$ cat src/rtl/mem_fill_arbiter_if.sv
// ----------------------------------------------------------------------------
// mem_fill_arbiter_if
// Bundles every signal between the fill arbiter, the two caches and the
// shared main memory.
//   slave  modport : the arbiter side (takes requests and read data, drives
//                    memory commands and fill strobes)
//   master modport : the environment side (caches + memory)
// Signal groups:
//   I miss   : i_miss_req, i_miss_addr, i_fill_we, i_fill_done
//   D miss   : d_miss_req, d_miss_addr, d_fill_we, d_fill_done
//   D store  : d_wr_req, d_wr_addr, d_wr_data, d_wr_ack
//   memory   : mem_enable, mem_wr, mem_addr, mem_data_in,
//              mem_data_out, mem_data_valid
//   fill bus : fill_data, fill_word; busy status
// ----------------------------------------------------------------------------
interface mem_fill_arbiter_if #(
  parameter int WORDS = 8
) ();
  localparam int WW = $clog2(WORDS);

  logic          i_miss_req;
  logic [15:0]   i_miss_addr;
  logic          d_miss_req;
  logic [15:0]   d_miss_addr;
  logic          d_wr_req;
  logic [15:0]   d_wr_addr;
  logic [15:0]   d_wr_data;
  logic          d_wr_ack;
  logic          mem_enable;
  logic          mem_wr;
  logic [15:0]   mem_addr;
  logic [15:0]   mem_data_in;
  logic [15:0]   mem_data_out;
  logic          mem_data_valid;
  logic [15:0]   fill_data;
  logic [WW-1:0] fill_word;
  logic          i_fill_we;
  logic          d_fill_we;
  logic          i_fill_done;
  logic          d_fill_done;
  logic          busy;

  modport slave (
    input  i_miss_req, i_miss_addr, d_miss_req, d_miss_addr,
           d_wr_req, d_wr_addr, d_wr_data, mem_data_out, mem_data_valid,
    output d_wr_ack, mem_enable, mem_wr, mem_addr, mem_data_in,
           fill_data, fill_word, i_fill_we, d_fill_we,
           i_fill_done, d_fill_done, busy
  );

  modport master (
    output i_miss_req, i_miss_addr, d_miss_req, d_miss_addr,
           d_wr_req, d_wr_addr, d_wr_data, mem_data_out, mem_data_valid,
    input  d_wr_ack, mem_enable, mem_wr, mem_addr, mem_data_in,
           fill_data, fill_word, i_fill_we, d_fill_we,
           i_fill_done, d_fill_done, busy
  );
endinterface

$ cat src/rtl/mem_fill_arbiter.sv
// ----------------------------------------------------------------------------
// mem_fill_arbiter
// Shares one pipelined main memory between I-cache misses, D-cache misses
// and D-side stores. A miss is served by issuing WORDS back-to-back halfword
// reads of the aligned block, then steering the in-order returning words to
// the owning cache. Idle priority: D store > D miss > I miss.
// Ports:
//   clk  : clock, all state on posedge
//   rst  : asynchronous reset, active-high
//   bus  : mem_fill_arbiter_if.slave (requests, memory port, fill strobes)
// ----------------------------------------------------------------------------
module mem_fill_arbiter #(
  parameter int WORDS = 8
) (
  input  logic                 clk,
  input  logic                 rst,
  mem_fill_arbiter_if.slave    bus
);
  localparam int WW = $clog2(WORDS);
  localparam int CW = WW + 1;
  localparam logic [15:0] BLK_MASK = ~16'(2 * WORDS - 1);
  localparam logic [CW-1:0] LAST = CW'(WORDS - 1);

  typedef enum logic [2:0] {
    S_IDLE, S_WRITE, S_ISSUE, S_DRAIN, S_DONE
  } state_t;

  state_t        state_q, state_d;
  logic [CW-1:0] iss_cnt_q, iss_cnt_d;
  logic [CW-1:0] rcv_cnt_q, rcv_cnt_d;
  logic          owner_d_q, owner_d_d;   // 1 = D-cache owns the fill
  logic [15:0]   blk_addr_q, blk_addr_d;
  logic          recv;

  // A returning word is only accepted while a fill is in flight; valids seen
  // in IDLE/WRITE/DONE (including stale ones after a reset) are dropped.
  assign recv = ((state_q == S_ISSUE) || (state_q == S_DRAIN)) && bus.mem_data_valid;

  // State register
  always_ff @(posedge clk or posedge rst) begin
    if (rst) begin
      state_q    <= S_IDLE;
      iss_cnt_q  <= '0;
      rcv_cnt_q  <= '0;
      owner_d_q  <= 1'b0;
      blk_addr_q <= '0;
    end else begin
      state_q    <= state_d;
      iss_cnt_q  <= iss_cnt_d;
      rcv_cnt_q  <= rcv_cnt_d;
      owner_d_q  <= owner_d_d;
      blk_addr_q <= blk_addr_d;
    end
  end

  // Next-state and counter logic
  always_comb begin
    state_d    = state_q;
    iss_cnt_d  = iss_cnt_q;
    rcv_cnt_d  = rcv_cnt_q;
    owner_d_d  = owner_d_q;
    blk_addr_d = blk_addr_q;

    case (state_q)
      S_IDLE: begin
        if (bus.d_wr_req) begin
          state_d = S_WRITE;
        end else if (bus.d_miss_req) begin
          state_d    = S_ISSUE;
          owner_d_d  = 1'b1;
          blk_addr_d = bus.d_miss_addr & BLK_MASK;
          iss_cnt_d  = '0;
          rcv_cnt_d  = '0;
        end else if (bus.i_miss_req) begin
          state_d    = S_ISSUE;
          owner_d_d  = 1'b0;
          blk_addr_d = bus.i_miss_addr & BLK_MASK;
          iss_cnt_d  = '0;
          rcv_cnt_d  = '0;
        end
      end
      S_WRITE: state_d = S_IDLE;
      S_ISSUE: begin
        iss_cnt_d = iss_cnt_q + 1'b1;
        if (iss_cnt_q == LAST) state_d = S_DRAIN;
      end
      S_DRAIN: state_d = S_DRAIN;
      S_DONE:  state_d = S_IDLE;
      default: state_d = S_IDLE;
    endcase

    // The last word can arrive while still issuing (very short latency), so
    // completion overrides the ISSUE->DRAIN step.
    if (recv) begin
      rcv_cnt_d = rcv_cnt_q + 1'b1;
      if (rcv_cnt_q == LAST) state_d = S_DONE;
    end
  end

  // Output decode
  always_comb begin
    bus.mem_enable  = 1'b0;
    bus.mem_wr      = 1'b0;
    bus.mem_addr    = '0;
    bus.mem_data_in = '0;
    bus.d_wr_ack    = 1'b0;
    bus.i_fill_we   = 1'b0;
    bus.d_fill_we   = 1'b0;
    bus.fill_word   = '0;
    bus.i_fill_done = 1'b0;
    bus.d_fill_done = 1'b0;

    case (state_q)
      S_WRITE: begin
        bus.mem_enable  = 1'b1;
        bus.mem_wr      = 1'b1;
        bus.mem_addr    = bus.d_wr_addr;
        bus.mem_data_in = bus.d_wr_data;
        bus.d_wr_ack    = 1'b1;
      end
      S_ISSUE: begin
        bus.mem_enable = 1'b1;
        // Halfword stride; iss_cnt stays below WORDS here so the sum never
        // leaves the aligned block.
        bus.mem_addr   = blk_addr_q + (16'(iss_cnt_q) << 1);
      end
      S_DONE: begin
        bus.d_fill_done = owner_d_q;
        bus.i_fill_done = ~owner_d_q;
      end
      default: ;
    endcase

    if (recv) begin
      bus.fill_word = rcv_cnt_q[WW-1:0];
      bus.d_fill_we = owner_d_q;
      bus.i_fill_we = ~owner_d_q;
    end
  end

  assign bus.fill_data = bus.mem_data_out;
  assign bus.busy      = (state_q != S_IDLE);

endmodule

$ cat src/flat_wrapper.sv
// flat-port wrapper written by rule: the top's interface ports become plain ports
module mem_fill_arbiter_flat 
#(
  parameter int WORDS = 8
)
  (clk, rst, bus_i_miss_req, bus_i_miss_addr, bus_d_miss_req, bus_d_miss_addr, bus_d_wr_req, bus_d_wr_addr, bus_d_wr_data, bus_mem_data_out, bus_mem_data_valid, bus_d_wr_ack, bus_mem_enable, bus_mem_wr, bus_mem_addr, bus_mem_data_in, bus_fill_data, bus_fill_word, bus_i_fill_we, bus_d_fill_we, bus_i_fill_done, bus_d_fill_done, bus_busy);
  mem_fill_arbiter_if #(.WORDS(WORDS)) bus_i ();
  input  logic clk;
  input  logic rst;
  input wire logic [$bits(bus_i.i_miss_req)-1:0] bus_i_miss_req;
  input wire logic [$bits(bus_i.i_miss_addr)-1:0] bus_i_miss_addr;
  input wire logic [$bits(bus_i.d_miss_req)-1:0] bus_d_miss_req;
  input wire logic [$bits(bus_i.d_miss_addr)-1:0] bus_d_miss_addr;
  input wire logic [$bits(bus_i.d_wr_req)-1:0] bus_d_wr_req;
  input wire logic [$bits(bus_i.d_wr_addr)-1:0] bus_d_wr_addr;
  input wire logic [$bits(bus_i.d_wr_data)-1:0] bus_d_wr_data;
  input wire logic [$bits(bus_i.mem_data_out)-1:0] bus_mem_data_out;
  input wire logic [$bits(bus_i.mem_data_valid)-1:0] bus_mem_data_valid;
  output wire logic [$bits(bus_i.d_wr_ack)-1:0] bus_d_wr_ack;
  output wire logic [$bits(bus_i.mem_enable)-1:0] bus_mem_enable;
  output wire logic [$bits(bus_i.mem_wr)-1:0] bus_mem_wr;
  output wire logic [$bits(bus_i.mem_addr)-1:0] bus_mem_addr;
  output wire logic [$bits(bus_i.mem_data_in)-1:0] bus_mem_data_in;
  output wire logic [$bits(bus_i.fill_data)-1:0] bus_fill_data;
  output wire logic [$bits(bus_i.fill_word)-1:0] bus_fill_word;
  output wire logic [$bits(bus_i.i_fill_we)-1:0] bus_i_fill_we;
  output wire logic [$bits(bus_i.d_fill_we)-1:0] bus_d_fill_we;
  output wire logic [$bits(bus_i.i_fill_done)-1:0] bus_i_fill_done;
  output wire logic [$bits(bus_i.d_fill_done)-1:0] bus_d_fill_done;
  output wire logic [$bits(bus_i.busy)-1:0] bus_busy;
  assign bus_i.i_miss_req = bus_i_miss_req;
  assign bus_i.i_miss_addr = bus_i_miss_addr;
  assign bus_i.d_miss_req = bus_d_miss_req;
  assign bus_i.d_miss_addr = bus_d_miss_addr;
  assign bus_i.d_wr_req = bus_d_wr_req;
  assign bus_i.d_wr_addr = bus_d_wr_addr;
  assign bus_i.d_wr_data = bus_d_wr_data;
  assign bus_i.mem_data_out = bus_mem_data_out;
  assign bus_i.mem_data_valid = bus_mem_data_valid;
  assign bus_d_wr_ack = bus_i.d_wr_ack;
  assign bus_mem_enable = bus_i.mem_enable;
  assign bus_mem_wr = bus_i.mem_wr;
  assign bus_mem_addr = bus_i.mem_addr;
  assign bus_mem_data_in = bus_i.mem_data_in;
  assign bus_fill_data = bus_i.fill_data;
  assign bus_fill_word = bus_i.fill_word;
  assign bus_i_fill_we = bus_i.i_fill_we;
  assign bus_d_fill_we = bus_i.d_fill_we;
  assign bus_i_fill_done = bus_i.i_fill_done;
  assign bus_d_fill_done = bus_i.d_fill_done;
  assign bus_busy = bus_i.busy;
  mem_fill_arbiter #(.WORDS(WORDS)) u_core (.clk(clk), .rst(rst), .bus(bus_i));
endmodule
$ cat config.mk
export PLATFORM = ihp-sg13g2
export DESIGN_NAME = mem_fill_arbiter_flat
export DESIGN_NICKNAME = d
export VERILOG_FILES = /design/src/rtl/mem_fill_arbiter_if.sv /design/src/rtl/mem_fill_arbiter.sv /design/src/flat_wrapper.sv
export SDC_FILE = /design/constraint.sdc
export NUM_CORES = 1
export LEC_CHECK = 0
export ABC_CLOCK_PERIOD_IN_PS = 2410
export BUFFER_PORTS_ARGS = -buffer_cell sg13g2_buf_2
export CORE_MARGIN = 25
export CORE_UTILIZATION = 47
export CTS_CLUSTER_SIZE = 6
export DETAILED_ROUTE_END_ITERATION = 6
export GPL_TIMING_DRIVEN = 0
export PLACE_DENSITY = 0.95
export SETUP_SLACK_MARGIN = 0.15
export SLEW_MARGIN = 0
export SYNTH_ARGS = -nofsm -noshare
export SYNTH_HDL_FRONTEND = slang
export SYNTH_SLANG_ARGS = --single-unit
$ cat constraint.sdc
create_clock -name clk -period 2.41 [get_ports clk]
set_input_delay 0.1205 -clock clk [delete_from_list [all_inputs] [get_ports clk]]
set_output_delay 0.1205 -clock clk [all_outputs]
set_load 0.005 [all_outputs]
$ cat ihp-sg13g2_excerpts/config.mk
# From ihp-sg13g2/config.mk (excerpt)
# The design's config.mk overrides what is set with ?=.
export DONT_USE_CELLS += \
sg13g2_lgcp_1 \
sg13g2_sighold \
sg13g2_slgcp_1 \
sg13g2_dfrbp_2
export CORE_MARGIN ?= 17.5
export PLACE_DENSITY ?= 0.65
export MIN_ROUTING_LAYER    ?= Metal2
export MAX_ROUTING_LAYER    ?= Metal5
$ cat ihp-sg13g2_excerpts/tech.lef
# From ihp-sg13g2/lef/sg13g2_tech.lef (excerpt)
LAYER Metal2
  TYPE ROUTING ;
  DIRECTION VERTICAL ;
  PITCH 0.48 ;
  WIDTH 0.20 ;
END Metal2
LAYER Metal3
  TYPE ROUTING ;
  DIRECTION HORIZONTAL ;
  PITCH 0.42 ;
  WIDTH 0.20 ;
END Metal3
LAYER Metal4
  TYPE ROUTING ;
  DIRECTION VERTICAL ;
  PITCH 0.48 ;
  WIDTH 0.20 ;
END Metal4
LAYER Metal5
  TYPE ROUTING ;
  DIRECTION HORIZONTAL ;
  PITCH 0.42 ;
  WIDTH 0.20 ;
END Metal5
# From ihp-sg13g2/lef/sg13g2_stdcell.lef (excerpt)
SITE CoreSite
  CLASS CORE ;
  SIZE 0.48 BY 3.78 ;
END CoreSite
$ cat ihp-sg13g2_excerpts/setRC.tcl
# From ihp-sg13g2/setRC.tcl (excerpt)
# kohm/um and pF/um, for estimates until the routed wires are extracted.
set_layer_rc -layer Metal2 -resistance 2.53519E-03 -capacitance 1.69121E-04
set_layer_rc -layer Metal3 -resistance 1.54329E-03 -capacitance 1.82832E-04
set_layer_rc -layer Metal4 -resistance 6.31424E-04 -capacitance 1.66454E-04
set_layer_rc -layer Metal5 -resistance 6.84051E-04 -capacitance 8.57431E-05
set_wire_rc -signal -resistance 2.07259E-03 -capacitance 1.73072E-04
set_wire_rc -clock -resistance 2.48603E-03 -capacitance 1.44812E-04
$ cat ihp-sg13g2_excerpts/cells.lib
/* Excerpt of the cell library that the flow read, with its values unchanged. It holds, for a
   selection of cell families, the type with the most total area after synthesis of run 1. It also
   covers part of the worst setup path after synthesis of run 1. Delay tables are given for some
   arcs of that path. Further tables are examples, with their first few index points only. Other
   cells, attributes and tables are omitted. */
/* ihp-sg13g2/lib/sg13g2_stdcell_typ_1p20V_25C.lib */
library (sg13g2_stdcell_typ_1p20V_25C) {
  delay_model : table_lookup;
  capacitive_load_unit (1,pf);
  leakage_power_unit : "1pW";
  time_unit : "1ns";
  voltage_unit : "1V";
  input_threshold_pct_fall : 50;
  input_threshold_pct_rise : 50;
  nom_temperature : 25;
  nom_voltage : 1.2;
  output_threshold_pct_fall : 50;
  output_threshold_pct_rise : 50;
  slew_lower_threshold_pct_fall : 20;
  slew_lower_threshold_pct_rise : 20;
  slew_upper_threshold_pct_fall : 80;
  slew_upper_threshold_pct_rise : 80;
  operating_conditions (sg13g2_stdcell_typ_1p20V_25C) {
    process : 1;
    temperature : 25;
    voltage : 1.2;
  }
  lu_table_template (TIMING_DELAY_7x7ds1) {
    variable_1 : input_net_transition;
    variable_2 : total_output_net_capacitance;
  }
  power_lut_template (passive_POWER_7x1ds1) {
    variable_1 : input_transition_time;
  }
  cell (sg13g2_a21oi_1) {
    area : 9.072;
    cell_leakage_power : 114.477;
    pin (Y) {
      direction : "output";
      function : "!((A1*A2)+B1)";
      max_capacitance : 0.3;
    }
    pin (A1) {
      direction : "input";
      capacitance : 0.00301392;
      rise_capacitance : 0.00298592;
      fall_capacitance : 0.00304192;
    }
    pin (A2) {
      direction : "input";
      capacitance : 0.00304949;
      rise_capacitance : 0.00309582;
      fall_capacitance : 0.00300316;
    }
    pin (B1) {
      direction : "input";
      capacitance : 0.00287829;
      rise_capacitance : 0.0029488;
      fall_capacitance : 0.00280779;
    }
  }
  cell (sg13g2_and2_1) {
    area : 9.072;
    cell_leakage_power : 137.61;
    pin (X) {
      direction : "output";
      function : "(A*B)";
      max_capacitance : 0.3;
    }
    pin (A) {
      direction : "input";
      capacitance : 0.00254256;
      rise_capacitance : 0.00254437;
      fall_capacitance : 0.00254074;
    }
    pin (B) {
      direction : "input";
      capacitance : 0.00253612;
      rise_capacitance : 0.0025895;
      fall_capacitance : 0.00248274;
    }
  }
  cell (sg13g2_buf_2) {
    area : 9.072;
    pin (X) {
      direction : "output";
      function : "A";
      max_capacitance : 0.6;
      timing () {
        related_pin : "A";
        timing_sense : positive_unate;
        timing_type : combinational;
        cell_rise (TIMING_DELAY_7x7ds1) {
          index_1 ("0.0186, 0.0966, 0.174, 0.3294, 0.6408, 1.263, 2.5074");
          index_2 ("0.001, 0.0468, 0.078, 0.1296, 0.216, 0.36, 0.6");
          values ( \
            "0.0560683, 0.126202, 0.169967, 0.241918, 0.362315, 0.562233, 0.895548", \
            "0.0935084, 0.164723, 0.20844, 0.280341, 0.400506, 0.601202, 0.934418", \
            "0.117733, 0.190429, 0.234213, 0.306203, 0.42641, 0.626761, 0.960431", \
            "0.152792, 0.229717, 0.272788, 0.344359, 0.46425, 0.664215, 0.997503", \
            "0.200937, 0.287749, 0.330368, 0.401223, 0.520785, 0.719891, 1.05289", \
            "0.26609, 0.368462, 0.411913, 0.48229, 0.601108, 0.800279, 1.13212", \
            "0.354724, 0.48041, 0.528316, 0.600564, 0.719995, 0.917843, 1.24889" \
          );
        }
      }
    }
    pin (A) {
      direction : "input";
      capacitance : 0.00261926;
      rise_capacitance : 0.002663;
      fall_capacitance : 0.00257552;
    }
  }
  cell (sg13g2_dfrbpq_1) {
    area : 48.9888;
    cell_leakage_power : 510.516;
    pin (Q) {
      direction : "output";
      function : "IQ";
      max_capacitance : 0.3;
    }
    pin (CLK) {
      direction : "input";
      capacitance : 0.00276968;
      rise_capacitance : 0.00296935;
      fall_capacitance : 0.00253673;
      internal_power () {
        rise_power (passive_POWER_7x1ds1) {
          index_1 ("0.0186, 0.0966, 0.174");
          values ( \
            "0.0110468, 0.0106605, 0.0106869" \
          );
        }
      }
    }
    pin (D) {
      direction : "input";
      capacitance : 0.00141962;
      rise_capacitance : 0.00140953;
      fall_capacitance : 0.00142972;
    }
    pin (RESET_B) {
      direction : "input";
      capacitance : 0.00508666;
      rise_capacitance : 0.00509659;
      fall_capacitance : 0.00507838;
    }
    ff (IQ,IQN) {
      clear : "RESET_B'";
      clocked_on : "CLK";
      next_state : "D";
    }
  }
  cell (sg13g2_o21ai_1) {
    area : 9.072;
    cell_leakage_power : 126.64;
    pin (Y) {
      direction : "output";
      function : "!((A1+A2)*B1)";
      max_capacitance : 0.3;
      timing () {
        related_pin : "A2";
        timing_sense : negative_unate;
        timing_type : combinational;
        cell_rise (TIMING_DELAY_7x7ds1) {
          index_1 ("0.0186, 0.0966, 0.174, 0.3294, 0.6408, 1.263, 2.5074");
          index_2 ("0.001, 0.0234, 0.039, 0.0648, 0.108, 0.18, 0.3");
          values ( \
            "0.0584838, 0.216364, 0.323736, 0.501108, 0.797254, 1.29094, 2.11355", \
            "0.0878974, 0.251992, 0.359716, 0.537206, 0.834034, 1.32767, 2.1505", \
            "0.108542, 0.286795, 0.394957, 0.572486, 0.869307, 1.3633, 2.186", \
            "0.138326, 0.351492, 0.466028, 0.646014, 0.942668, 1.43697, 2.25916", \
            "0.182284, 0.454787, 0.590403, 0.787454, 1.09313, 1.58775, 2.4096", \
            "0.246029, 0.602823, 0.773941, 1.01491, 1.36082, 1.8818, 2.7062", \
            "0.341258, 0.812032, 1.03885, 1.34698, 1.78162, 2.39048, 3.28783" \
          );
        }
      }
    }
    pin (A1) {
      direction : "input";
      capacitance : 0.00337155;
      rise_capacitance : 0.00346418;
      fall_capacitance : 0.00327892;
    }
    pin (A2) {
      direction : "input";
      capacitance : 0.0033406;
      rise_capacitance : 0.00352754;
      fall_capacitance : 0.00315366;
    }
    pin (B1) {
      direction : "input";
      capacitance : 0.00320963;
      rise_capacitance : 0.00329962;
      fall_capacitance : 0.00311964;
    }
  }
}
## The excerpt's cells in the synthesized netlist of run 1

Instances and area:

| cell | number | total area (µm²) |
|---|---|---|
| dfrbpq_1 | 24 | 1,175.7 |
| a21oi_1 | 25 | 226.8 |
| and2_1 | 24 | 217.7 |
| o21ai_1 | 23 | 208.7 |
| buf_2 | 7 | 63.5 |
| types not in the excerpt (24) | 145 | 1,382.4 |
| total | 248 | 3,274.8 |

## Slew, load and delay along the worst setup path after synthesis of run 1

Ideal clock, no wire load.

| start of the path | value |
|---|---|
| path kind | register -> output |
| launch clock arrival | 0.0000 ns |

Arc by arc:

| cell | pins | transitions | slew at the input (ns) | load capacitance (pF) | cell delay (ns) |
|---|---|---|---|---|---|
| dfrbpq_1 | CLK -> Q | rise -> rise | 0.0000 | 0.0087 | 0.1698 |
| buf_8 | A -> X | rise -> rise | 0.0467 | 0.0286 | 0.0804 |
| and4_1 | A -> X | rise -> rise | 0.0289 | 0.0027 | 0.1239 |
| buf_2 | A -> X | rise -> rise | 0.0382 | 0.0207 | 0.0957 |
| nand4_1 | D -> Y | rise -> fall | 0.0538 | 0.0050 | 0.1271 |
| xor2_1 | B -> X | fall -> fall | 0.1035 | 0.0032 | 0.1201 |
| o21ai_1 | A2 -> Y | fall -> rise | 0.0545 | 0.0050 | 0.1007 |

| end of the path | value |
|---|---|
| arrival | 0.8177 ns |
| required time | 2.2895 ns |
| slack | 1.4718 ns |

==> qor.txt, run 1 <==
reg2reg path depth = 9
WP data arrival = 1.55 ns
largest cells by area after synthesis = dfrbpq_1 36%, a21oi_1 6.9%, and2_1 6.6%
FP Rows = 21
CTS tree = done
grt Metal2 use = 0.167
Leak Pwr = 0.159 uW
Pwr Density = 453 mW/mm2
total wire length after detailed routing = 10,200 um
area delta synth->final = 38.7%
diode count = 0
initial core utilization = 0.500
global route overflow = 0
WL Metal3 = 5340 um
CP max-delay cell = or3_1
GR peak layer = Metal2
Yosys cell types = 29
Worst-Margin Slew = 0.236 ns
Final ANT Viol Nets = 0
Pre-antenna DRT Iters = 4
setup violators final = 0
placed instance count = 383
num ports = 145
status = complete, no violations
CTS Buffer Depth = 2
Hold Path Stages = 3
Die ar. = 0.0178 mm2
FF-to-FF setup slack = 0.92 ns
Synth area leader = dfrbpq_1
well tap count = 0
Peak supply drop = 0.00409 V
Num CTS Buffers = 5
max-fanout violation count = 0
Internal Power = 1360 uW
Worst R2R Start = u_core.state_q[0]$_DFF_PP0_
Worst-path clk slew = 0.04 ns
Reg power frac = 0.460
sw power = 696 uW
Max-Cap Viols = 0
Post-Route Skew = 0.00294 ns
wire per inst = 26.3 um
CP Data Required Time = 2.47 ns
setup_tns = 0 ns
Via-to-Cell Ratio = 5.20
GP Congestion = 0.640
Fillers = 326
routed wl Metal4 = 130 um
most frequent CP cell = buf_1
Post-synth top cells = 25 x a21oi_1, 24 x and2_1, 24 x dfrbpq_1, 23 x o21ai_1, 22 x buf_1
First DRT Iteration DRCs = 135
flop and latch count out of synthesis = 24
Metal4 Track Usage GR = 0
worst path cell trace = buf_4 -> buf_1 -> or3_1 -> nor3_2 -> buf_4 -> buf_1 -> buf_8 -> buf_1 -> a21oi_1
PortBufs = 119
sequential standard cell area = 0.00118 mm2
largest net degree at the start of global routing = 9
post-layout instance count excluding filler cells = 388
Max Clk Rate = 0.672 GHz
first-pass GRT wire length = 14,600 um
Root Driver = buf_4
Clock Latency Late Sink = 0.19 ns
Primary FF master, synth = dfrbpq_1
Post-Syn Area = 0.00327 mm2
clock share of power = 0.077
# clock sinks = 24
Multi-input gate area = 0.00172 mm2
Post-DP HPWL = 8990 um
DRT Metal2 WL = 4730 um
synth warn = 1
syn nets = 334
most numerous cell in the Yosys netlist = a21oi_1
CP Capture Type = flop
via count = 2,019
CTS H-tree depth = 2
# hold bufs at CTS = 0
maximum fanout along the worst path = 8
Worst Hold Launch = bus_d_miss_addr[11]
critical path's largest stage delay = 0.19 ns
Startpoint Class = flop
Final nets = 476
die span in y = 133 um
Die X-Extent = 133 um
initial antenna violation count = 0
kind of critical path = flop to flop
DR DRC count = 0
post-CTS sizing = 0
Final period util = 0.617
Post-Synthesis Cells = 248
WHS Endpoint = u_core.blk_addr_q[11]$_DFFE_PP0P_
GR Metal3 Demand/Resource = 0.135
Slew Limit Fails = 0
R2R Path End = u_core.blk_addr_q[6]$_DFFE_PP0P_
Relative slew margins = 0.906
Setup Buffers After CTS = 0
RSZ-0062 raised after global routing = false
sequential area share after synthesis = 0.359
Total GRT Usage = 0.0748
Final Critical Period = 1.49 ns
min-delay worst type = input pin to flop
Comb pwr share = 0.462
CORE AREA = 0.00655 mm2
Synth top area share = 0.359
fraction of layout cells with a size suffix above 1 = 0.358
Fin. Hold Viols = 0
Sw Ratio = 0.338
vias in the first global route = 2,054
mean post-synth cell area = 13.2 um2
-- cell usage in the layout, fill, tap and decap left out, types with 3 or more instances in the layout --
cell type  instances
a21oi_1           25
a22oi_1            4
and2_1            24
buf_1             38
buf_2            126
buf_4              8
dfrbpq_1          24
inv_1             12
mux2_1             3
nand2_1           18
nand2b_1           3
nand3_1            6
nand4_1            5
nor2_1            20
nor2b_1           12
nor3_1             7
nor4_1             3
o21ai_1           23
xnor2_1            5
xor2_1             7
-- worst max-delay path by stage --
stage	cells past startpoint	slack, ns	end	from
6_report	9	0.92	u_core.blk_addr_q[6]$_DFFE_PP0P_	u_core.state_q[0]$_DFF_PP0_
4_1_cts	8	0.91	bus_mem_addr[10]	u_core.iss_cnt_q[3]$_DFFE_PP0P_
2_1_floorplan	6	1.47	bus_mem_addr[10]	u_core.iss_cnt_q[3]$_DFFE_PP0P_
3_3_place_gp	5	1.34	bus_mem_addr[14]	u_core.state_q[1]$_DFF_PP0_
5_1_grt	8	0.78	bus_mem_addr[13]	u_core.iss_cnt_q[3]$_DFFE_PP0P_
3_5_place_dp	9	0.95	u_core.blk_addr_q[6]$_DFFE_PP0P_	u_core.state_q[0]$_DFF_PP0_
-- power groups by stage --
| stage | Combinational [uW] | Sequential [uW] | Clock [uW] |
|---|---|---|---|
| 6_report | 951 | 946 | 159 |
| 5_1_grt | 1050 | 968 | 173 |
| 4_1_cts | 953 | 944 | 162 |
| 3_5_place_dp | 949 | 950 | 0 |
| 3_3_place_gp | 887 | 937 | 0 |
| 2_1_floorplan | 560 | 903 | 0 |
-- cell type report --
type	count	share of cell area
multi-input combinational	178	0.379
timing repair buffer	135	0.263
sequential	24	0.259
buffer	34	0.0691
clock buffer	5	0.0160
inverter	12	0.0144
-- flip-flops by register name, summed over array words and instances, names as in the netlist --
register / flops
u_core.rcv_cnt_q: 4
u_core.blk_addr_q: 12
u_core.state_q: 3
u_core.iss_cnt_q: 4
u_core.owner_d_q: 1
-- worst max-delay path: cells and delay by family, from the launching register on --
family	cells	cell delay, ns
buf+inv	6	0.79
simple gates	2	0.30
flops	1	0.18
compound gates	1	0.10
-- kinds of logic after synthesis --
family | share of synthesized area
compound gates | 0.154
xor+xnor | 0.0532
buf+inv | 0.116
flops | 0.359
mux | 0.0166
simple gates | 0.301
-- metal layers --
metal / vias up / part of all wire
Metal1: 1108 / -
Metal2: 882 / 0.46
Metal3: 29 / 0.52
Metal4: 0 / 0.013
Metal5: - / 0
-- stage by stage --
step           setup WS [ns]  instance area [um2]  total power [uW]   util  hold WS [ns]
4_1_cts                0.911                 4540              2060  0.693         0.141
2_1_floorplan           1.47                 3270              1460      -         0.252
5_1_grt                0.782                 4540              2190  0.693         0.148
3_5_place_dp           0.954                 4470              1900  0.682         0.291
6_report               0.922                 4540              2060  0.693         0.146
3_3_place_gp            1.34                 4350              1820  0.664         0.285
No activity file was read; power rests on OpenSTA's default activity.
==> inputs of run 2 (changes only) <==
--- a/config.mk
+++ b/config.mk
@@ -5,14 +5,14 @@
 export SDC_FILE = /design/constraint.sdc
 export NUM_CORES = 1
 export LEC_CHECK = 0
-export ABC_CLOCK_PERIOD_IN_PS = 2410
+export ABC_CLOCK_PERIOD_IN_PS = 1300
 export BUFFER_PORTS_ARGS = -buffer_cell sg13g2_buf_2
 export CORE_MARGIN = 25
-export CORE_UTILIZATION = 47
+export CORE_UTILIZATION = 40
 export CTS_CLUSTER_SIZE = 6
 export DETAILED_ROUTE_END_ITERATION = 6
 export GPL_TIMING_DRIVEN = 0
-export PLACE_DENSITY = 0.95
+export PLACE_DENSITY = 0.9
 export SETUP_SLACK_MARGIN = 0.15
 export SLEW_MARGIN = 0
 export SYNTH_ARGS = -nofsm -noshare
==> constraint.sdc (replaced) <==
create_clock -name clk -period 1.3 [get_ports clk]
set_input_delay 0.065 -clock clk [delete_from_list [all_inputs] [get_ports clk]]
set_output_delay 0.065 -clock clk [all_outputs]
set_load 0.005 [all_outputs]
==> qor.txt, run 2 (synthesis gave the netlist of run 1 again) <==
status = complete, no violations (unchanged)
most frequent CP cell = buf_8 (was buf_1)
critical path endpoint = bus_mem_addr[10] (was u_core.blk_addr_q[6]$_DFFE_PP0P_)
Fin. Hold Viols = 0 (unchanged)
well tap count = 0 (unchanged)
initial core utilization = 0.420 (was 0.500)
number of flip-flops under the largest register name = 12 (unchanged)
CP Data Required Time = 1.24 ns (was 2.47 ns)
Multi-input gate area = 0.00178 mm2 (was 0.00172 mm2)
Slew Limit Fails = 0 (unchanged)
min-delay worst type = input pin to flop (unchanged)
max-fanout violation count = 0 (unchanged)
Final period util = 0.986
Startpoint Class = flop (unchanged)
post-layout instance count excluding filler cells = 413 (was 388)
Root Driver = buf_4 (unchanged)
vias in the first global route = 2,139 (was 2,054)
Total GRT Usage = 0.0711 (was 0.0748)
Worst-Margin Slew = 0.252 ns (was 0.236 ns)
CP Capture Type = output port (was flop)
global route overflow = 0 (unchanged)
via count = 2,211 (was 2,019)
num ports = 145 (unchanged)
CTS tree = done (unchanged)
CTS Buffer Depth = 2 (unchanged)
Die X-Extent = 140 um (was 133 um)
Relative slew margins = 0.900 (was 0.906)
Worst-path clk slew = 0.05 ns (was 0.04 ns)
DR DRC count = 0 (unchanged)
Reg with most FFs = u_core.blk_addr_q (unchanged)
CP Depth = 8 (was 9)
Via-to-Cell Ratio = 5.35 (was 5.20)
Fillers = 416 (was 326)
FP Rows = 23 (was 21)
critical path's largest stage delay = 0.20 ns (was 0.19 ns)
die span in y = 140 um (was 133 um)
Final nets = 501 (was 476)
setup violators final = 0 (unchanged)
commonest non-fill, non-tap cell in the layout = buf_2 (unchanged)
Post-DP HPWL = 9110 um (was 8990 um)
largest net degree at the start of global routing = 9 (unchanged)
Regs by FF count = u_core.blk_addr_q: 12 flops, u_core.iss_cnt_q: 4 flops, u_core.rcv_cnt_q: 4 flops (unchanged)
fraction of layout cells with a size suffix above 1 = 0.431 (was 0.358)
Num CTS Buffers = 5 (unchanged)
Final ANT Viol Nets = 0 (unchanged)
total wire length after detailed routing = 11,600 um (was 10,200 um)
kind of critical path = flop to output port (was flop to flop)
WHS = 0.102 ns (was 0.146 ns)
RSZ-0062 raised after global routing = true (was false)
Max-Cap Viols = 0 (unchanged)
PortBufs = 119 (unchanged)
R2R Path End = u_core.blk_addr_q[9]$_DFFE_PP0P_ (was u_core.blk_addr_q[6]$_DFFE_PP0P_)
WP data arrival = 1.22 ns (was 1.55 ns)
placed instance count = 384 (was 383)
Pwr Density = 836 mW/mm2 (was 453 mW/mm2)
Die ar. = 0.0197 mm2 (was 0.0178 mm2)
Clock Latency Late Sink = 0.19 ns (about the same)
area delta synth->final = 58.0% (was 38.7%)
# hold bufs at CTS = 0 (unchanged)
CTS H-tree depth = 2 (unchanged)
diode count = 0 (unchanged)
Post-Route Skew = 0.00642 ns (was 0.00294 ns)
Max Clk Rate = 0.780 GHz
First DRT Iteration DRCs = 179 (was 135)
Setup crit start = u_core.iss_cnt_q[3]$_DFFE_PP0P_ (was u_core.state_q[0]$_DFF_PP0_)
Worst R2R Start = u_core.state_q[0]$_DFF_PP0_ (unchanged)
CORE AREA = 0.00780 mm2 (was 0.00655 mm2)
FF-to-FF setup slack = 0.15 ns (was 0.92 ns)
Pre-antenna DRT Iters = 4 (unchanged)
Peak supply drop = 0.00840 V (was 0.00409 V)
CP Buf/Inv Count = 4 (was 6)
wire per inst = 28.1 um (was 26.3 um)
Final Critical Period = 1.28 ns
GP Congestion = 0.638 (was 0.640)
delay-heaviest family, CP = buffers and inverters (unchanged)
CP max-delay cell = dfrbpq_1 (was or3_1)
maximum fanout along the worst path = 6 (was 8)
commonest cells after routing, fill and taps aside = 131 x buf_2, 40 x buf_1, 23 x o21ai_1, 23 x and2_1, 22 x dfrbpq_1 (was 126 x buf_2, 38 x buf_1, 25 x a21oi_1)
sequential standard cell area = 0.00118 mm2 (about the same)
first-pass GRT wire length = 15,400 um (was 14,600 um)
Leak Pwr = 0.206 uW (was 0.159 uW)
initial antenna violation count = 0 (unchanged)
worst path cell trace = buf_8 -> buf_16 -> and4_1 -> buf_8 -> nand4_1 -> xor2_1 -> o21ai_1 -> buf_2 (was buf_4 -> buf_1 -> or3_1 -> nor3_2 -> buf_4 -> buf_1 -> buf_8 -> buf_1 -> a21oi_1)
reg2reg path depth = 9 (unchanged)
# clock sinks = 24 (unchanged)
## run 2: cell type report
class,instances,share of cell area
clock buffers,5,0.0140
multi-input cells,178,0.344
plain buffers,34,0.0789
repair buffers,160,0.322
inverters,12,0.0130
flip-flops and latches,24,0.228
## run 2: metal layers
layer,wire length [um],track usage,vias up
Metal5,0,0,-
Metal4,372,0,0
Metal3,5480,0.120,54
Metal2,5760,0.169,987
Metal1,-,-,1170
## run 2: worst min path at each step
stage                        startpoint                                 to  slack [ns]  cells past startpoint
floorplan           bus_mem_data_out[0]                   bus_fill_data[0]        0.18                      1
global placement    bus_mem_data_out[8]                   bus_fill_data[8]        0.25                      2
detailed placement  bus_mem_data_out[5]                   bus_fill_data[5]        0.25                      2
CTS                 bus_d_miss_addr[13]  u_core.blk_addr_q[13]$_DFFE_PP0P_        0.09                      3
global route         bus_d_miss_addr[7]   u_core.blk_addr_q[7]$_DFFE_PP0P_         0.1                      3
finish               bus_d_miss_addr[7]   u_core.blk_addr_q[7]$_DFFE_PP0P_        0.10                      3
## run 2: through the flow
step / power, uW / TNS (ns) / area, um2 / utilization / worst slack [ns]
final: 4320 / 0 / 5170 / 0.663 / 0.0185
after global routing: 4580 / -0.211 / 5170 / 0.663 / -0.0615
after floorplan: 2710 / 0 / 3270 / - / 0.409
after global placement: 3400 / 0 / 4350 / 0.558 / 0.284
after detailed placement: 3530 / -1.21 / 4480 / 0.574 / -0.161
after CTS: 4050 / 0 / 4840 / 0.621 / 0.0261
## run 2: worst reg2reg max path, stage by stage, from the launching register on
cell and delay [ns]:
dfrbpq_1 0.20, buf_8 0.08, buf_8 0.08, or3_1 0.16
nor3_2 0.13, buf_8 0.12, buf_16 0.07, buf_1 0.08
nor2_1 0.04, a21oi_1 0.07
## run 2: timing repair
action / CTS / global route
setup endpoints to repair: 47 / 50
pin swaps: 12 / 12
setup buffers: 17 / 7
resized for setup: 31 / 38
## run 2: power breakdown
part / internal (uW) / switching [uW] / total, uW
sequential: 1480 / 279 / 1760
clock: 142 / 165 / 307
combinational: 1240 / 1010 / 2250
==> inputs of run 3 (changes only) <==
--- a/config.mk
+++ b/config.mk
@@ -7,7 +7,7 @@
 export LEC_CHECK = 0
 export ABC_CLOCK_PERIOD_IN_PS = 1300
 export BUFFER_PORTS_ARGS = -buffer_cell sg13g2_buf_2
-export CORE_MARGIN = 25
+export CORE_MARGIN = 24
 export CORE_UTILIZATION = 40
 export CTS_CLUSTER_SIZE = 6
 export DETAILED_ROUTE_END_ITERATION = 6
==> qor.txt, run 3 (synthesis gave the netlist of run 1 again) <==
status = complete, no violations (unchanged)
Total GRT Usage = 0.0787 (was 0.0711)
CP Data Required Time = 1.24 ns (about the same)
grt Metal2 use = 0.198 (was 0.169)
routed wl Metal4 = 396 um (was 372 um)
Comb pwr share = 0.545 (was 0.522)
Sw Ratio = 0.330 (was 0.337)
First DRT Iteration DRCs = 160 (was 179)
Num CTS Buffers = 5 (unchanged)
Max Clk Rate = 0.792 GHz (was 0.780 GHz)
Relative slew margins = 0.901 (was 0.900)
Startpoint Class = flop (unchanged)
Final Critical Period = 1.26 ns (was 1.28 ns)
GR peak layer = Metal2 (unchanged)
Max-Cap Viols = 0 (unchanged)
min-delay worst type = input pin to flop (unchanged)
Die ar. = 0.0192 mm2 (was 0.0197 mm2)
Metal4 Track Usage GR = 0.000954 (was 0)
Peak supply drop = 0.00558 V (was 0.00840 V)
Fin. Hold Viols = 0 (unchanged)
Post-Route Skew = 0.00263 ns (was 0.00642 ns)
critical path's largest stage delay = 0.19 ns (was 0.20 ns)
Internal Power = 3080 uW (was 2870 uW)
initial core utilization = 0.417 (was 0.420)
WHS = 0.0858 ns (was 0.102 ns)
DRT Metal2 WL = 6010 um (was 5760 um)
Pre-antenna DRT Iters = 4 (unchanged)
Leak Pwr = 0.202 uW (was 0.206 uW)
Final period util = 0.971 (was 0.986)
Worst Hold Launch = bus_d_miss_addr[9] (was bus_d_miss_addr[7])
most frequent CP cell = buf_8 (unchanged)
CTS H-tree depth = 2 (unchanged)
Worst R2R Start = u_core.state_q[0]$_DFF_PP0_ (unchanged)
# clock sinks = 24 (unchanged)
# hold bufs at CTS = 0 (unchanged)
CTS Buffer Depth = 2 (unchanged)
Via-to-Cell Ratio = 5.29 (was 5.35)
max-fanout violation count = 0 (unchanged)
Regs by FF count = u_core.blk_addr_q: 12 flops, u_core.iss_cnt_q: 4 flops, u_core.rcv_cnt_q: 4 flops (unchanged)
maximum fanout along the worst path = 5 (was 6)
Post-DP HPWL = 8940 um (was 9110 um)
Final ANT Viol Nets = 0 (unchanged)
wire per inst = 27.3 um (was 28.1 um)
total wire length after detailed routing = 11,700 um (was 11,600 um)
Reg with most FFs = u_core.blk_addr_q (unchanged)
reg2reg path depth = 10 (was 9)
Worst-Margin Slew = 0.248 ns (was 0.252 ns)
global route overflow = 0 (unchanged)
fraction of layout cells with a size suffix above 1 = 0.467 (was 0.431)
first-pass GRT wire length = 16,600 um (was 15,400 um)
clock share of power = 0.066 (was 0.071)
via count = 2,265 (was 2,211)
initial antenna violation count = 0 (unchanged)
setup violators final = 0 (unchanged)
GP Congestion = 0.635 (was 0.638)
Final nets = 516 (was 501)
worst path cell trace = buf_8 -> buf_16 -> and4_1 -> buf_8 -> nand4_1 -> xor2_1 -> o21ai_1 -> buf_2 (unchanged)
area delta synth->final = 68.3% (was 58.0%)
Clock Latency Late Sink = 0.20 ns (was 0.19 ns)
PortBufs = 119 (unchanged)
Hold Path Stages = 3 (unchanged)
commonest cells after routing, fill and taps aside = 132 x buf_2, 48 x buf_1, 23 x o21ai_1, 23 x and2_1 (was 131 x buf_2, 40 x buf_1, 23 x o21ai_1, 23 x and2_1, 22 x dfrbpq_1)
CP Capture Type = output port (unchanged)
commonest non-fill, non-tap cell in the layout = buf_2 (unchanged)
diode count = 0 (unchanged)
Slew Limit Fails = 0 (unchanged)
kind of critical path = flop to output port (unchanged)
FF-to-FF setup slack = 0.14 ns (was 0.15 ns)
FP Rows = 23 (unchanged)
largest net degree at the start of global routing = 9 (unchanged)
Root Driver = buf_4 (unchanged)
sw power = 1520 uW (was 1460 uW)
setup_tns = 0 ns (unchanged)
Pwr Density = 834 mW/mm2 (was 836 mW/mm2)
die span in y = 138 um (was 140 um)
Die X-Extent = 138 um (was 140 um)
WP data arrival = 1.20 ns (was 1.22 ns)
RSZ-0062 raised after global routing = true (unchanged)
well tap count = 0 (unchanged)
WL Metal3 = 5270 um (was 5480 um)
CORE AREA = 0.00785 mm2 (was 0.00780 mm2)
number of flip-flops under the largest register name = 12 (unchanged)
WHS Endpoint = u_core.blk_addr_q[9]$_DFFE_PP0P_ (was u_core.blk_addr_q[7]$_DFFE_PP0P_)
GR Metal3 Demand/Resource = 0.124 (was 0.120)
CP max-delay cell = dfrbpq_2 (was dfrbpq_1)
R2R Path End = u_core.blk_addr_q[4]$_DFFE_PP0P_ (was u_core.blk_addr_q[9]$_DFFE_PP0P_)
vias in the first global route = 2,261 (was 2,139)
DR DRC count = 0 (unchanged)
Reg power frac = 0.389 (was 0.407)
Worst-path clk slew = 0.04 ns (was 0.05 ns)
num ports = 145 (unchanged)
CTS tree = done (unchanged)
run 3: cell types whose count changed in the layout (fill, tap and decap cells not counted):
cell      before  now
a21oi_1       20   18
buf_2        131  132
nor2_2         2    9
buf_1         40   48
dfrbpq_2       2    6
inv_2          1    0
buf_16         4    8
inv_8          0    1
a21oi_2        5    7
dfrbpq_1      22   18
nand2_1       15   13
nand2_2        3    5
nor2_1        18   11
buf_4          9   11
run 3: power by group through the flow:
stage	clock network [uW]	logic, uW	registers, uW
floorplan	0	1040	1670
global placement	0	1650	1740
detailed placement	0	1750	1760
CTS	309	2220	1760
global route	333	2720	1830
finish	306	2510	1790
run 3: how the worst max path moves through the flow:
stage | from | endpoint | slack, ns
after floorplan | u_core.state_q[0]$_DFF_PP0_ | u_core.rcv_cnt_q[1]$_DFFE_PP0P_ | 0.41
after global placement | u_core.state_q[1]$_DFF_PP0_ | bus_mem_addr[14] | 0.28
after detailed placement | u_core.state_q[0]$_DFF_PP0_ | u_core.blk_addr_q[13]$_DFFE_PP0P_ | -0.17
after CTS | u_core.iss_cnt_q[3]$_DFFE_PP0P_ | bus_mem_addr[13] | 0.03
after global routing | u_core.iss_cnt_q[3]$_DFFE_PP0P_ | bus_mem_addr[14] | -0.08
final | u_core.iss_cnt_q[3]$_DFFE_PP0P_ | bus_mem_addr[13] | 0.04
run 3: timing repair:
action	CTS	global route
gates resized for setup	60	40
setup buffers	27	12
endpoints found under the setup margin	53	55
hold endpoints to repair	0	0
pin swaps	28	28
run 3: cell type report:
type	instances	area, um2
fill	375	2330
timing repair buffer	175	1960
multi-input combinational	178	1830
sequential	24	1190
buffer	34	392
inverter	12	78.0
clock buffer	5	72.6
run 3: per-stage QoR:
| step | cell area (um2) | std cells | setup WS [ns] | total power [uW] | util |
|---|---|---|---|---|---|
| 2_1_floorplan | 3270 | 248 | 0.409 | 2710 | - |
| 5_1_grt | 5510 | 428 | -0.0837 | 4880 | 0.703 |
| 4_1_cts | 5190 | 416 | 0.0264 | 4290 | 0.661 |
| 6_report | 5510 | 428 | 0.0372 | 4600 | 0.703 |
| 3_3_place_gp | 4350 | 367 | 0.281 | 3390 | 0.555 |
| 3_5_place_dp | 4480 | 384 | -0.168 | 3510 | 0.571 |
run 3: critical path, delay by kind of cell, from the launching register on:
| family | cells | cell delay [ns] |
|---|---|---|
| AO/OA/AOI/OAI | 1 | 0.09 |
| XOR/XNOR | 1 | 0.12 |
| buffers and inverters | 4 | 0.32 |
| flip-flops | 1 | 0.19 |
| AND/OR/NAND/NOR | 2 | 0.27 |
run 3: metal layers:
| metal | share of wire | up-vias |
|---|---|---|
| Metal4 | 0.034 | 2 |
| Metal2 | 0.51 | 1000 |
| Metal5 | 0.0010 | - |
| Metal3 | 0.45 | 65 |
| Metal1 | - | 1198 |
